**src/rtl/reloj_set_ctrl.sv**
```systemverilog
`default_nettype none
// ============================================================================
//  Module   : reloj_set_ctrl
//  Purpose  : Time-set sequencer for the HH:MM clock. Debounces the SET and
//             INC buttons, steps RUN -> SET_M0 -> SET_M1 -> SET_H -> RUN on
//             SET presses, issues one-clock increment strobes to the selected
//             digit counter and drives per-digit blink (blank) masks.
//  Ports    : clk         1 MHz master clock, rising edge
//             rst_n       asynchronous reset, active-low
//             tick100_i   one-clock 100 Hz strobe
//             btn_set_i   raw SET button (async, active-high)
//             btn_inc_i   raw INC button (async, active-high)
//             sel_o       mode: 00 RUN, 01 SET_M0, 10 SET_M1, 11 SET_H
//             run_en_o    1 in RUN, 0 in any SET_* mode
//             inc_m0_o / inc_m1_o / inc_h_o        increment strobes
//             blank_m0_o / blank_m1_o / blank_h_o  digit blank masks
//  Options  : `define AUTOREP_EN enables INC auto-repeat while held.
//  Revision : 1.0 - initial release
// ============================================================================
module reloj_set_ctrl #(
    parameter int DEB_TICKS     = 3,
    parameter int BLINK_TICKS   = 25,
    parameter int TIMEOUT_TICKS = 1000,
    parameter int REP_DELAY     = 50,
    parameter int REP_RATE      = 20
) (
    input  logic       clk,
    input  logic       rst_n,
    input  logic       tick100_i,
    input  logic       btn_set_i,
    input  logic       btn_inc_i,
    output logic [1:0] sel_o,
    output logic       run_en_o,
    output logic       inc_m0_o,
    output logic       inc_m1_o,
    output logic       inc_h_o,
    output logic       blank_m0_o,
    output logic       blank_m1_o,
    output logic       blank_h_o
);

    typedef enum logic [1:0] {
        ST_RUN    = 2'b00,
        ST_SET_M0 = 2'b01,
        ST_SET_M1 = 2'b10,
        ST_SET_H  = 2'b11
    } state_t;

    localparam int TO_W = $clog2(TIMEOUT_TICKS + 1);
    localparam int BL_W = $clog2(BLINK_TICKS + 1);

    // ------------------------------------------------------------------
    // Button conditioning: 2-flop synchroniser, tick-sampled history,
    // stable level and one-clock rise detect. Index 0 = SET, 1 = INC.
    // ------------------------------------------------------------------
    logic [1:0] w_btn_raw;
    logic [1:0] w_rise;

    assign w_btn_raw = {btn_inc_i, btn_set_i};

    for (genvar gi = 0; gi < 2; gi++) begin : g_btn
        logic                 sync1_q;
        logic                 sync2_q;
        logic                 stb_q;
        logic                 stbp_q;
        logic [DEB_TICKS-1:0] hist_q;
        logic [DEB_TICKS-1:0] hist_d;

        always_comb begin
            hist_d = (hist_q << 1) | DEB_TICKS'(sync2_q);
        end

        always_ff @(posedge clk or negedge rst_n) begin
            if (!rst_n) begin
                sync1_q <= 1'b0;
                sync2_q <= 1'b0;
                hist_q  <= '0;
                stb_q   <= 1'b0;
                stbp_q  <= 1'b0;
            end else begin
                sync1_q <= w_btn_raw[gi];
                sync2_q <= sync1_q;
                stbp_q  <= stb_q;
                if (tick100_i) begin
                    hist_q <= hist_d;
                    // Level only moves once the whole history agrees.
                    if (&hist_d) begin
                        stb_q <= 1'b1;
                    end else if (~|hist_d) begin
                        stb_q <= 1'b0;
                    end
                end
            end
        end

        assign w_rise[gi] = stb_q & ~stbp_q;
    end

    // ------------------------------------------------------------------
    // Mode sequencer
    // ------------------------------------------------------------------
    state_t            state_q, state_d;
    logic [TO_W-1:0]   to_q, to_d;
    logic [BL_W-1:0]   bc_q, bc_d;
    logic              ph_q, ph_d;
    logic [2:0]        inc_q, inc_d;      // {h, m1, m0}
    logic [2:0]        blank_q, blank_d;  // {h, m1, m0}
    logic              run_en_q, run_en_d;

    logic w_set_ev;
    logic w_inc_ev;
    logic w_in_set;
    logic w_rep_fire;
    logic w_inc_fire;
    logic w_timeout;

    assign w_set_ev   = w_rise[0];
    assign w_inc_ev   = w_rise[1];
    assign w_in_set   = (state_q != ST_RUN);
    // A SET event in the same clock swallows any INC strobe.
    assign w_inc_fire = (w_inc_ev | w_rep_fire) & w_in_set & ~w_set_ev;
    assign w_timeout  = w_in_set & (to_q == TO_W'(TIMEOUT_TICKS));

`ifdef AUTOREP_EN
    localparam int REP_MAX = (REP_DELAY > REP_RATE) ? REP_DELAY : REP_RATE;
    localparam int RP_W    = $clog2(REP_MAX + 1);

    logic [RP_W-1:0] rc_q;
    logic            first_q;
    logic            w_inc_held;

    assign w_inc_held = g_btn[1].stb_q;
    // First repeat after REP_DELAY ticks, then every REP_RATE ticks.
    assign w_rep_fire = w_inc_held & w_in_set & tick100_i &
                        (first_q ? (rc_q == RP_W'(REP_DELAY - 1))
                                 : (rc_q == RP_W'(REP_RATE - 1)));

    always_ff @(posedge clk or negedge rst_n) begin
        if (!rst_n) begin
            rc_q    <= '0;
            first_q <= 1'b1;
        end else if (w_inc_ev || (state_d != state_q) || !w_inc_held || !w_in_set) begin
            rc_q    <= '0;
            first_q <= 1'b1;
        end else if (tick100_i) begin
            if (w_rep_fire) begin
                rc_q    <= '0;
                first_q <= 1'b0;
            end else begin
                rc_q    <= rc_q + RP_W'(1);
            end
        end
    end
`else
    // Repeat parameters stay on the interface so both builds are drop-in
    // compatible; the reference folds to a constant zero.
    localparam bit REP_CFG_OK = (REP_DELAY > 0) && (REP_RATE > 0);
    assign w_rep_fire = 1'b0 & REP_CFG_OK;
`endif

    always_comb begin
        state_d  = state_q;
        to_d     = to_q;
        bc_d     = bc_q;
        ph_d     = ph_q;
        inc_d    = 3'b000;
        blank_d  = 3'b000;
        run_en_d = (state_q == ST_RUN);

        if (w_set_ev) begin
            state_d = state_t'(state_q + 2'd1);
        end else if (w_timeout && !w_inc_fire) begin
            state_d = ST_RUN;
        end

        if (w_inc_fire) begin
            case (state_q)
                ST_SET_M0: inc_d = 3'b001;
                ST_SET_M1: inc_d = 3'b010;
                ST_SET_H:  inc_d = 3'b100;
                default:   inc_d = 3'b000;
            endcase
        end

        // Idle timer: restarts on any state change or accepted press.
        if ((state_d != state_q) || w_inc_fire) begin
            to_d = '0;
        end else if (w_in_set && tick100_i && (to_q != TO_W'(TIMEOUT_TICKS))) begin
            to_d = to_q + TO_W'(1);
        end

        // Blink phase restarts visible whenever the edited value changes.
        if ((state_d != state_q) || w_inc_fire) begin
            bc_d = '0;
            ph_d = 1'b0;
        end else if (tick100_i) begin
            if (bc_q == BL_W'(BLINK_TICKS - 1)) begin
                bc_d = '0;
                ph_d = ~ph_q;
            end else begin
                bc_d = bc_q + BL_W'(1);
            end
        end

        case (state_d)
            ST_SET_M0: blank_d = {2'b00, ph_d};
            ST_SET_M1: blank_d = {1'b0, ph_d, 1'b0};
            ST_SET_H:  blank_d = {ph_d, 2'b00};
            default:   blank_d = 3'b000;
        endcase
    end

    always_ff @(posedge clk or negedge rst_n) begin
        if (!rst_n) begin
            state_q  <= ST_RUN;
            to_q     <= '0;
            bc_q     <= '0;
            ph_q     <= 1'b0;
            inc_q    <= 3'b000;
            blank_q  <= 3'b000;
            run_en_q <= 1'b1;
        end else begin
            state_q  <= state_d;
            to_q     <= to_d;
            bc_q     <= bc_d;
            ph_q     <= ph_d;
            inc_q    <= inc_d;
            blank_q  <= blank_d;
            run_en_q <= run_en_d;
        end
    end

    assign sel_o      = state_q;
    assign run_en_o   = run_en_q;
    assign inc_m0_o   = inc_q[0];
    assign inc_m1_o   = inc_q[1];
    assign inc_h_o    = inc_q[2];
    assign blank_m0_o = blank_q[0];
    assign blank_m1_o = blank_q[1];
    assign blank_h_o  = blank_q[2];

endmodule
`default_nettype wire

```
**config.mk**
```make
export PLATFORM = asap7
export DESIGN_NAME = reloj_set_ctrl
export DESIGN_NICKNAME = d
export VERILOG_FILES = /design/src/rtl/reloj_set_ctrl.sv
export SDC_FILE = /design/constraint.sdc
export NUM_CORES = 1
export LEC_CHECK = 0
export CAP_MARGIN = 20
export CORE_MARGIN = 1.2
export CORE_UTILIZATION = 53
export CORNER = BC
export DETAILED_ROUTE_END_ITERATION = 10
export DONT_BUFFER_PORTS = 1
export HOLD_SLACK_MARGIN = 8.0
export MAX_ROUTING_LAYER = M5
export PLACE_DENSITY = 0.73
export SLEW_MARGIN = 20
export SYNTH_ARGS = -nofsm -noshare
export SYNTH_HDL_FRONTEND = slang
export SYNTH_SLANG_ARGS = --single-unit
```
**constraint.sdc**
```tcl
# times in ps, capacitances in fF
create_clock -name clk -period 200 [get_ports clk]
set_input_delay 60 -clock clk [delete_from_list [all_inputs] [get_ports clk]]
set_output_delay 60 -clock clk [all_outputs]
set_load 0.5 [all_outputs]
```
==> out/metrics.yaml, run 1 <==
synth:
  syn_area_um2: 24.55
  syn_inst: 152
  most_common_cell_in_the_synthesized_netlist: "DFFASRHQNx1_ASAP7_75t_R"
  synth-seq-cells: 37
  syn_area_per_cell_um2: 0.1615
  post_synth_most_frequent_cells: "DFFASRHQNx1_ASAP7_75t_R, INVx1_ASAP7_75t_R, AND3x1_ASAP7_75t_R, AND2x2_ASAP7_75t_R, NAND2x1_ASAP7_75t_R"
  synthDistinctLibCells: 31
  yosysWarnings: 1
  synth_largest_type_area_fraction_pct: 57.13
  synth.area.top_cells: "DFFASRHQNx1_ASAP7_75t_R, AND3x1_ASAP7_75t_R, AND2x2_ASAP7_75t_R"
  ys_seq_area_share_pct: 57.13
  synth-main-ff-cell: "DFFASRHQNx1_ASAP7_75t_R"
  ys_async_sr_fraction_pct: 100.0
  synth.largest_area_cell: "DFFASRHQNx1_ASAP7_75t_R"
global_route:
  grt_util_all_layers_pct: 7.984
  grt_max_degree: 38
  globalRoute.totalOverflow: 0
  first_global_vias: 1550
  grt_pass1_wl_um: 682
worst_setup_path:
  cp-startpoint: "sel_o[1]"
  worst_path_largest_cell_delay_ps: 52
  worst_ep_required_time_ps: 226
  worstPathArrival_ps: 231
  worst_setup_path_start_kind: "register"
  critical_path_buf_inv_count: 1
  crit-reg2reg-launch: "sel_o[1]"
  crit_path_end_kind: "register"
  r2r-end: "to_q[7]"
  critical_path.max_fanout: 5
  ff2ff_path_depth: 6
  critical_path.cell_chain: "NAND2x2, INVx4, OR5x1, OR4x2, XOR2x2, AND2x2"
  rrSetupSlack_ps: -4
  cpMaxStageDelayCell: "DFFASRHQNx1_ASAP7_75t_R"
  path_delay_family: "simple AND/OR/NAND/NOR gates"
  worstSetupPathDepth: 6
  crit_type: "reg -> reg"
  critPathCapture: "to_q[7]"
timing:
  min_period_ps: 204.4
  hold_violations: 0
  timing.final.max_slew_violations: 0
  post_route_setup_slack_ps: -4.407
  unrepaired_setup_endpoints_after_global_routing: "yes"
  slew_headroom_pct: 62.16
  layout_worst_path_cycle_share_pct: 102.2
  worst_pin_slew_ps: 121.1
  final.setup_skew_ps: 3.834
  fin_tns_setup_ps: -8.769
  setup_viol: 2
  max_clock_freq_mhz: 4892
pwr:
  net_load_switching_power_w: 0.0002646
  power.leakage_nw: 15.31
  power_frac_clock_pct: 19.5
  share_comb_of_total_power_pct: 35.5
  share_seq_of_total_power_pct: 45.1
  switching_share_pct: 35.53
  total_power_per_unit_cell_area_nw_per_um2: 24590
  internal_power_w: 0.0004801
  irDropWorstVdd_uv: 4470
floorplanning:
  io-pin-count: 14
  placement_rows: 24
  die_area_um2: 84.75
  initial_core_util_pct: 56.13
  fp.coreArea_um2: 43.74
  die_height_um: 9.206
  die-width_um: 9.206
routing:
  first_pass_iters: 2
  route.final.wire_length_um: 397
  drc: 0
  routed_via_density: 5.888
  final_antenna_net_count: 0
  vias: 1572
  drtIter0Drc: 29
  routed_wire_length_per_instance_um: 1.487
place:
  portbufs: 0
  place.gp.congestion: 0.5437
  detailedPlacementHpwl_um: 293.1
  placedInstanceArea_um2: 28.93
cells_and_area:
  antennaDiodeCount: 0
  layout.filler_cells: 202
  fin_area_um2: 30.28
  fraction_of_layout_instances_using_a_drive_strength_above_1_pct: 32.42
  num-nets-final: 223
  areaGrowthSynthToFinish_pct: 23.34
cts:
  numCtsBuffers: 5
  max-clock-path-buffers: 2
  clkSlewWorstSetupHoldPaths_ps: 27
  cts.sink_count: 37
  cts_tree: "built"
  insertion_delay_ps: 39
  cts.root.buffer_cell: "BUFx2_ASAP7_75t_R"
  ctsHtreeMaxLevel: 2
run_status:
  failed_checks: "negative setup slack"
  status: "complete, but fails checks"
job:
  max-cap-violations: 0
worst_hold_path:
  worst_hold_path_type: "in -> reg"
## metrics by stage
stage	instances	worst slack, ps	utilization, %	hold WS [ps]	power (W)
floorplan	188	-12.12	-	30.83	0.0005343
global placement	251	-0.9245	66.13	31.75	0.0005806
detailed placement	251	-4.127	66.13	31.81	0.0005871
CTS	264	-4.621	68.43	16.08	0.0007423
global route	267	-9.395	69.23	13.26	0.0007710
finish	267	-4.407	69.23	16.71	0.0007447
## placed cells by master (no fill, tap or decap), types with 2 or more instances in the layout
cell and n:
AND2x2_ASAP7_75t_R 11, DFFASRHQNx1_ASAP7_75t_R 37, BUFx3_ASAP7_75t_R 22, AOI21x1_ASAP7_75t_R 3, BUFx2_ASAP7_75t_R 9, OR4x1_ASAP7_75t_R 2
NAND2x1_ASAP7_75t_R 8, OR3x4_ASAP7_75t_R 3, OA21x2_ASAP7_75t_R 4, TIEHIx1_ASAP7_75t_R 37, OR2x2_ASAP7_75t_R 2, OR4x2_ASAP7_75t_R 3
OR5x1_ASAP7_75t_R 4, AND3x1_ASAP7_75t_R 17, AO21x1_ASAP7_75t_R 4, INVx1_ASAP7_75t_R 19, OAI21x1_ASAP7_75t_R 6, INVx2_ASAP7_75t_R 3
XOR2x2_ASAP7_75t_R 5, OR3x1_ASAP7_75t_R 5
## logic make-up (layout without fill, tap and decap cells)
logic type      count (synthesis)  after routing  share of synthesized area (%)
simple gates                   62             62                          24.47
flops                          37             37                          57.13
buf+inv                        26             57                          5.285
compound gates                 19             19                          8.314
xor+xnor                        7              7                          4.632
other cells                     1             37                         0.1781
## per-layer routing
metal / vias to the layer above / track usage (%) / wire length, um
M5: 0 / 1.325 / 6
M6: 0 / - / 0
M7: - / - / 0
M1: 597 / - / -
M3: 83 / 13.28 / 215
M2: 883 / 12.70 / 140
M4: 9 / 2.362 / 35
## power by group through the flow
stage	Clock (W)	Combinational [W]	Sequential, W
after floorplan	0	0.000186	0.000349
after global placement	0	0.000240	0.000341
after detailed placement	0	0.000245	0.000342
after CTS	0.000147	0.000259	0.000336
after global routing	0.000154	0.000277	0.000340
final	0.000145	0.000264	0.000336
## area by class of cell
cell class	instances	area (um^2)	share of cell area, %
timing repair buffer	26	2.289	7.559
sequential	37	14.03	46.32
inverter	23	1.094	3.611
multi-input combinational	88	9.244	30.52
tap	48	1.400	4.622
tie	37	1.618	5.344
clock inverter	2	0.1750	0.5778
clock buffer	6	0.4374	1.444
## state kept, by name, indices dropped and copies added, names as in the netlist
signal	cells
bc_q	5
g_btn.stbp_q	2
run_en_o	1
g_btn.stb_q	2
sel_o	2
to_q	10
g_btn.sync1_q	2
ph_q	1
g_btn.sync2_q	2
g_btn.hist_q	4
blank_q	3
inc_q	3
## worst min path at each step
| stage | from | to | slack [ps] | depth (start not counted) |
|---|---|---|---|---|
| after floorplan | g_btn[0].sync1_q | g_btn[0].sync2_q | 31 | 1 |
| after global placement | g_btn[0].sync1_q | g_btn[0].sync2_q | 32 | 1 |
| after detailed placement | g_btn[1].sync1_q | g_btn[1].sync2_q | 32 | 1 |
| after CTS | btn_set_i | g_btn[0].sync1_q | 16 | 1 |
| after global routing | btn_set_i | g_btn[0].sync1_q | 13 | 1 |
| final | btn_set_i | g_btn[0].sync1_q | 17 | 1 |
## what timing repair did
item                                    CTS  global route
resized for setup                         0             3
endpoints found under the setup margin    5            11
hold endpoints to repair                 39             0
pin swaps                                 5             2
setup buffers                             2             3
hold buffers                              3             0
No activity file was read; power rests on OpenSTA's default activity.
==> run 2: changes to the inputs <==
--- a/config.mk
+++ b/config.mk
@@ -14,6 +14,7 @@
 export HOLD_SLACK_MARGIN = 8.0
 export MAX_ROUTING_LAYER = M5
 export PLACE_DENSITY = 0.73
+export RECOVER_POWER = 100
 export SLEW_MARGIN = 20
 export SYNTH_ARGS = -nofsm -noshare
 export SYNTH_HDL_FRONTEND = slang
==> run 2 against run 1 <==
Via count grew 0.32%. Critical path depth is the same. Cell count is the same. Count of clock-buffer cells in the layout is the same. Sequential power is essentially flat. Critical endpoint unchanged. Largest power group unchanged. Total power shrank 0.52%. The flow still finishes with violations (negative setup slack).
==> out/metrics.yaml, run 2 (synthesis gave the netlist of run 1 again) <==
run_status:
  status: "complete, but fails checks"
  failed_checks: "negative setup slack"
worst_hold_path:
  worst_hold_path_type: "in -> reg"
global_route:
  globalRoute.totalOverflow: 0
  grt_max_degree: 38
  grt_util_all_layers_pct: 7.984
  first_global_vias: 1550
  grt_pass1_wl_um: 682
routing:
  drc: 0
  drtIter0Drc: 26
  vias: 1577
  routed_wire_length_per_instance_um: 1.487
  routed_via_density: 5.906
  route.final.wire_length_um: 397
  final_antenna_net_count: 0
  first_pass_iters: 2
floorplanning:
  initial_core_util_pct: 56.13
  die_height_um: 9.206
  fp.coreArea_um2: 43.74
  placement_rows: 24
  die-width_um: 9.206
  io-pin-count: 14
  die_area_um2: 84.75
cells_and_area:
  top_reg_by_flops: "to_q"
  fin_area_um2: 30.15
  num-nets-final: 223
  largest_reg_flops: 10
  layout.cells.non_filler: 267
  antennaDiodeCount: 0
  final_util_pct: 68.93
  areaGrowthSynthToFinish_pct: 22.80
  fraction_of_layout_instances_using_a_drive_strength_above_1_pct: 31.51
  final_cell_mix: "DFFASRHQNx1_ASAP7_75t_R, TIEHIx1_ASAP7_75t_R, INVx1_ASAP7_75t_R, BUFx3_ASAP7_75t_R, AND3x1_ASAP7_75t_R"
  largest_registers: "to_q: 10 flops, bc_q: 5 flops, g_btn.hist_q: 4 flops"
cts:
  clkSlewWorstSetupHoldPaths_ps: 27
  numCtsBuffers: 5
  cts.root.buffer_cell: "BUFx2_ASAP7_75t_R"
  ctsHtreeMaxLevel: 2
  cts.sink_count: 37
  insertion_delay_ps: 39
  cts_tree: "built"
  max-clock-path-buffers: 2
place:
  detailedPlacementHpwl_um: 293.1
  portbufs: 0
  place.gp.congestion: 0.5437
  detailedPlace.worstSlack_ps: -4.127
  dp.cells: 251
  placedInstanceArea_um2: 28.93
job:
  max-cap-violations: 0
timing:
  layout_worst_path_cycle_share_pct: 102.2
  max_clock_freq_mhz: 4894
  slew_headroom_pct: 62.14
  setup_viol: 2
  worst_pin_slew_ps: 121.2
  fin_tns_setup_ps: -8.657
  min_period_ps: 204.3
  hold_violations: 0
  unrepaired_setup_endpoints_after_global_routing: "yes"
  timing.final.max_slew_violations: 0
  post_route_setup_slack_ps: -4.349
  final.setup_skew_ps: 3.867
worst_setup_path:
  r2r-end: "to_q[7]"
  worst_ep_required_time_ps: 226
  critPathCapture: "to_q[7]"
  rrSetupSlack_ps: -4
  cp-startpoint: "sel_o[1]"
  critical_path.max_fanout: 5
  crit-reg2reg-launch: "sel_o[1]"
  crit_type: "reg -> reg"
  ff2ff_path_depth: 6
  worst_setup_path_start_kind: "register"
  worstPathArrival_ps: 231
  crit_path_end_kind: "register"
pwr:
  power.leakage_nw: 15.15
  irDropWorstVdd_uv: 4463
  total_power_per_unit_cell_area_nw_per_um2: 24570
## run 2: worst min path at each step
stage	start	endpoint	slack, ps	cells past startpoint
2_1_floorplan	g_btn[0].sync1_q	g_btn[0].sync2_q	31	1
3_3_place_gp	g_btn[0].sync1_q	g_btn[0].sync2_q	32	1
3_5_place_dp	g_btn[1].sync1_q	g_btn[1].sync2_q	32	1
4_1_cts	btn_set_i	g_btn[0].sync1_q	16	1
5_1_grt	btn_set_i	g_btn[0].sync1_q	13	1
6_report	btn_set_i	g_btn[0].sync1_q	17	1
## run 2: critical path, cell delays in order, from the launching register on
cell and delay (ps):
DFFASRHQNx1_ASAP7_75t_R 52, NAND2x2_ASAP7_75t_R 17, INVx4_ASAP7_75t_R 6, OR5x1_ASAP7_75t_R 42, OR4x2_ASAP7_75t_R 36, XOR2x2_ASAP7_75t_R 24, AND2x2_ASAP7_75t_R 14
## run 2: cell type report
cell class              count  area (um^2)
clock buffers               6       0.4374
clock inverters             2       0.1750
fillers                   208        13.59
inverters                  23        1.064
multi-input cells          88        9.244
flip-flops and latches     37        14.03
well taps                  48        1.400
tie cells                  37        1.618
repair buffers             26        2.187
## run 2: through the flow
stage | power [W] | hold WS (ps)
after floorplan | 0.0005343 | 30.83
final | 0.0007408 | 16.66
after CTS | 0.0007423 | 16.08
after global placement | 0.0005806 | 31.75
after global routing | 0.0007671 | 13.26
after detailed placement | 0.0005871 | 31.81
## run 2: timing repair
item	in CTS	in global routing
hold buffers	3	0
hold endpoints to repair	39	0
setup endpoints to repair	5	11
pin swaps	5	2
gates resized for setup	0	3
setup buffers	2	3
## run 2: power by group
group          internal, W  switching (W)  leakage, nW
Clock            0.0000473      0.0000979        0.391
Combinational     0.000142       0.000118         10.6
Sequential        0.000288      0.0000471         4.13
Total             0.000478       0.000263         15.2
## run 2: layer usage
metal	routed length (um)	track usage (%)	part of all wire, %
M4	37	2.362	9.3
M3	215	13.28	54
M7	0	-	0
M5	6	1.325	1.5
M6	0	-	0
M2	138	12.70	35
==> run 3: changes to the inputs <==
--- a/config.mk
+++ b/config.mk
@@ -6,7 +6,7 @@
 export NUM_CORES = 1
 export LEC_CHECK = 0
 export CAP_MARGIN = 20
-export CORE_MARGIN = 1.2
+export CORE_MARGIN = 1
 export CORE_UTILIZATION = 53
 export CORNER = BC
 export DETAILED_ROUTE_END_ITERATION = 10
@@ -15,6 +15,7 @@
 export MAX_ROUTING_LAYER = M5
 export PLACE_DENSITY = 0.73
 export RECOVER_POWER = 100
+export REMOVE_ABC_BUFFERS = 1
 export SLEW_MARGIN = 20
 export SYNTH_ARGS = -nofsm -noshare
 export SYNTH_HDL_FRONTEND = slang
==> run 3 against run 2 <==
The run still ends with negative setup slack unresolved. Critical path depth unchanged. Non-clock buffer count is 8 lower. Clock skew is 0.42 ps lower. Sequential power is essentially flat. Cell count down 3.0%. Via count fell by 2.7%. Maximum frequency grew 2.1%. Sequential share of layout area up 1.2 points. Core utilization down 1.8 points. Worst hold slack better by 0.21 ps. Sequential cell count is the same. Combinational power shrank 4%. Critical path type unchanged.
==> out/metrics.yaml, run 3 (synthesis gave the netlist of run 1 again) <==
run_status:
  status: "complete, but fails checks"
  failed_checks: "negative setup slack"
floorplanning:
  fp.coreArea_um2: 43.74
  die-width_um: 8.806
  initial_core_util_pct: 56.13
  io-pin-count: 14
  die_height_um: 8.806
  placement_rows: 24
  die_area_um2: 77.55
worst_setup_path:
  crit_path_end_kind: "register"
  critical_path.max_fanout: 4
  worst_path_largest_cell_delay_ps: 53
  crit_type: "reg -> reg"
  cpMaxStageDelayCell: "DFFASRHQNx1_ASAP7_75t_R"
  worstPathArrival_ps: 226
  worst_ep_required_time_ps: 226
  critical_path.cell_chain: "NAND2x2, INVx4, OR5x1, OR4x2, XOR2x2, AND2x2"
  worst_setup_path_start_kind: "register"
  path_delay_family: "simple AND/OR/NAND/NOR gates"
  critical_path_buf_inv_count: 1
cells_and_area:
  largest_registers: "to_q: 10 flops, bc_q: 5 flops, g_btn.hist_q: 4 flops"
  antennaDiodeCount: 0
  final_util_pct: 67.17
  fraction_of_layout_instances_using_a_drive_strength_above_1_pct: 28.44
  num-nets-final: 215
  largest_reg_flops: 10
  fin_area_um2: 29.38
  final_cell_mix: "DFFASRHQNx1_ASAP7_75t_R, TIEHIx1_ASAP7_75t_R, INVx1_ASAP7_75t_R, AND3x1_ASAP7_75t_R"
  top_reg_by_flops: "to_q"
  areaGrowthSynthToFinish_pct: 19.65
routing:
  route.final.wire_length_um: 376
  routed_wire_length_per_instance_um: 1.452
  drc: 0
  final_antenna_net_count: 0
  first_pass_iters: 2
  vias: 1534
  routed_via_density: 5.923
  drtIter0Drc: 3
place:
  detailedPlacementHpwl_um: 285.7
  portbufs: 0
  placedInstanceArea_um2: 28.42
  place.gp.congestion: 0.5451
cts:
  cts_tree: "built"
  insertion_delay_ps: 39
  clkSlewWorstSetupHoldPaths_ps: 26
  cts-resized-gates: 0
  ctsHtreeMaxLevel: 2
  max-clock-path-buffers: 2
  cts.root.buffer_cell: "BUFx2_ASAP7_75t_R"
  cts.sink_count: 37
  numCtsBuffers: 5
global_route:
  grt_util_all_layers_pct: 8.518
  first_global_vias: 1452
  grt_max_degree: 38
  globalRoute.totalOverflow: 0
  grt_pass1_wl_um: 638
timing:
  setup_viol: 1
  min_period_ps: 200.2
  slew_headroom_pct: 64.13
  post_route_setup_slack_ps: -0.1520
  max_clock_freq_mhz: 4996
  unrepaired_setup_endpoints_after_global_routing: "yes"
  layout_worst_path_cycle_share_pct: 100.1
  hold_violations: 0
  timing.final.max_slew_violations: 0
  final.setup_skew_ps: 3.451
  worst_pin_slew_ps: 114.8
pwr:
  irDropWorstVdd_uv: 4247
  power.leakage_nw: 13.97
  total_power_per_unit_cell_area_nw_per_um2: 24860
job:
  max-cap-violations: 0
worst_hold_path:
  worst_hold_path_type: "in -> reg"
run 3: changes by cell type in the layout (fill, tap and decap cells not counted), sizes merged:
cell and change:
BUF -8
run 3: routing by layer:
layer	global-route usage (%)	wire length (um)	up-vias
M3	13.89	205	77
M6	-	0	0
M1	-	-	581
M5	2.020	7	0
M7	-	0	-
M2	12.79	122	862
M4	3.110	41	14
run 3: timing repair:
item                                   in CTS  in global routing
setup buffers                               1                  1
setup endpoints to repair                   4                  3
hold buffers                                3                  0
endpoints found under the hold margin      39                  0
pin swaps                                   5                  0
run 3: power breakdown:
group          switching [W]  leakage [nW]  internal, W  total (W)
clock network      0.0000958         0.391    0.0000472   0.000143
registers          0.0000489          4.13     0.000288   0.000337
logic               0.000113          9.45     0.000137   0.000250
run 3: per-stage QoR:
stage          worst slack, ps  TNS, ps  cells  power (W)  hold slack [ps]
2_1_floorplan           -18.51   -57.16    185  0.0005303            30.83
3_3_place_gp             1.423        0    246  0.0005777            31.04
3_5_place_dp            -3.138   -4.214    246  0.0005837            32.26
4_1_cts                 0.1001        0    258  0.0007350            15.93
5_1_grt                 -4.983   -11.69    259  0.0007567            12.72
6_report               -0.1520  -0.1520    259  0.0007302            16.87
run 3: final timing paths:
kind | start | end | slack, ps | depth (start not counted)
max | sel_o[1] | to_q[7] | -0.2 | 6
min | btn_set_i | g_btn[0].sync1_q | 17 | 1
max reg2reg | sel_o[1] | to_q[7] | -0.2 | 6
min reg2reg | g_btn[0].sync1_q | g_btn[0].sync2_q | 33 | 1
max in group asynchronous | rst_n | run_en_o | 117 | 1
min in group asynchronous | rst_n | inc_q[0] | 37 | 1
run 3: final cells by class:
cell class / instances / area (um^2)
timing repair buffer: 18 / 1.487
tap: 48 / 1.400
clock inverter: 2 / 0.1750
multi-input combinational: 88 / 9.185
inverter: 23 / 1.050
sequential: 37 / 14.03
clock buffer: 6 / 0.4374
tie: 37 / 1.618
fill: 197 / 14.36
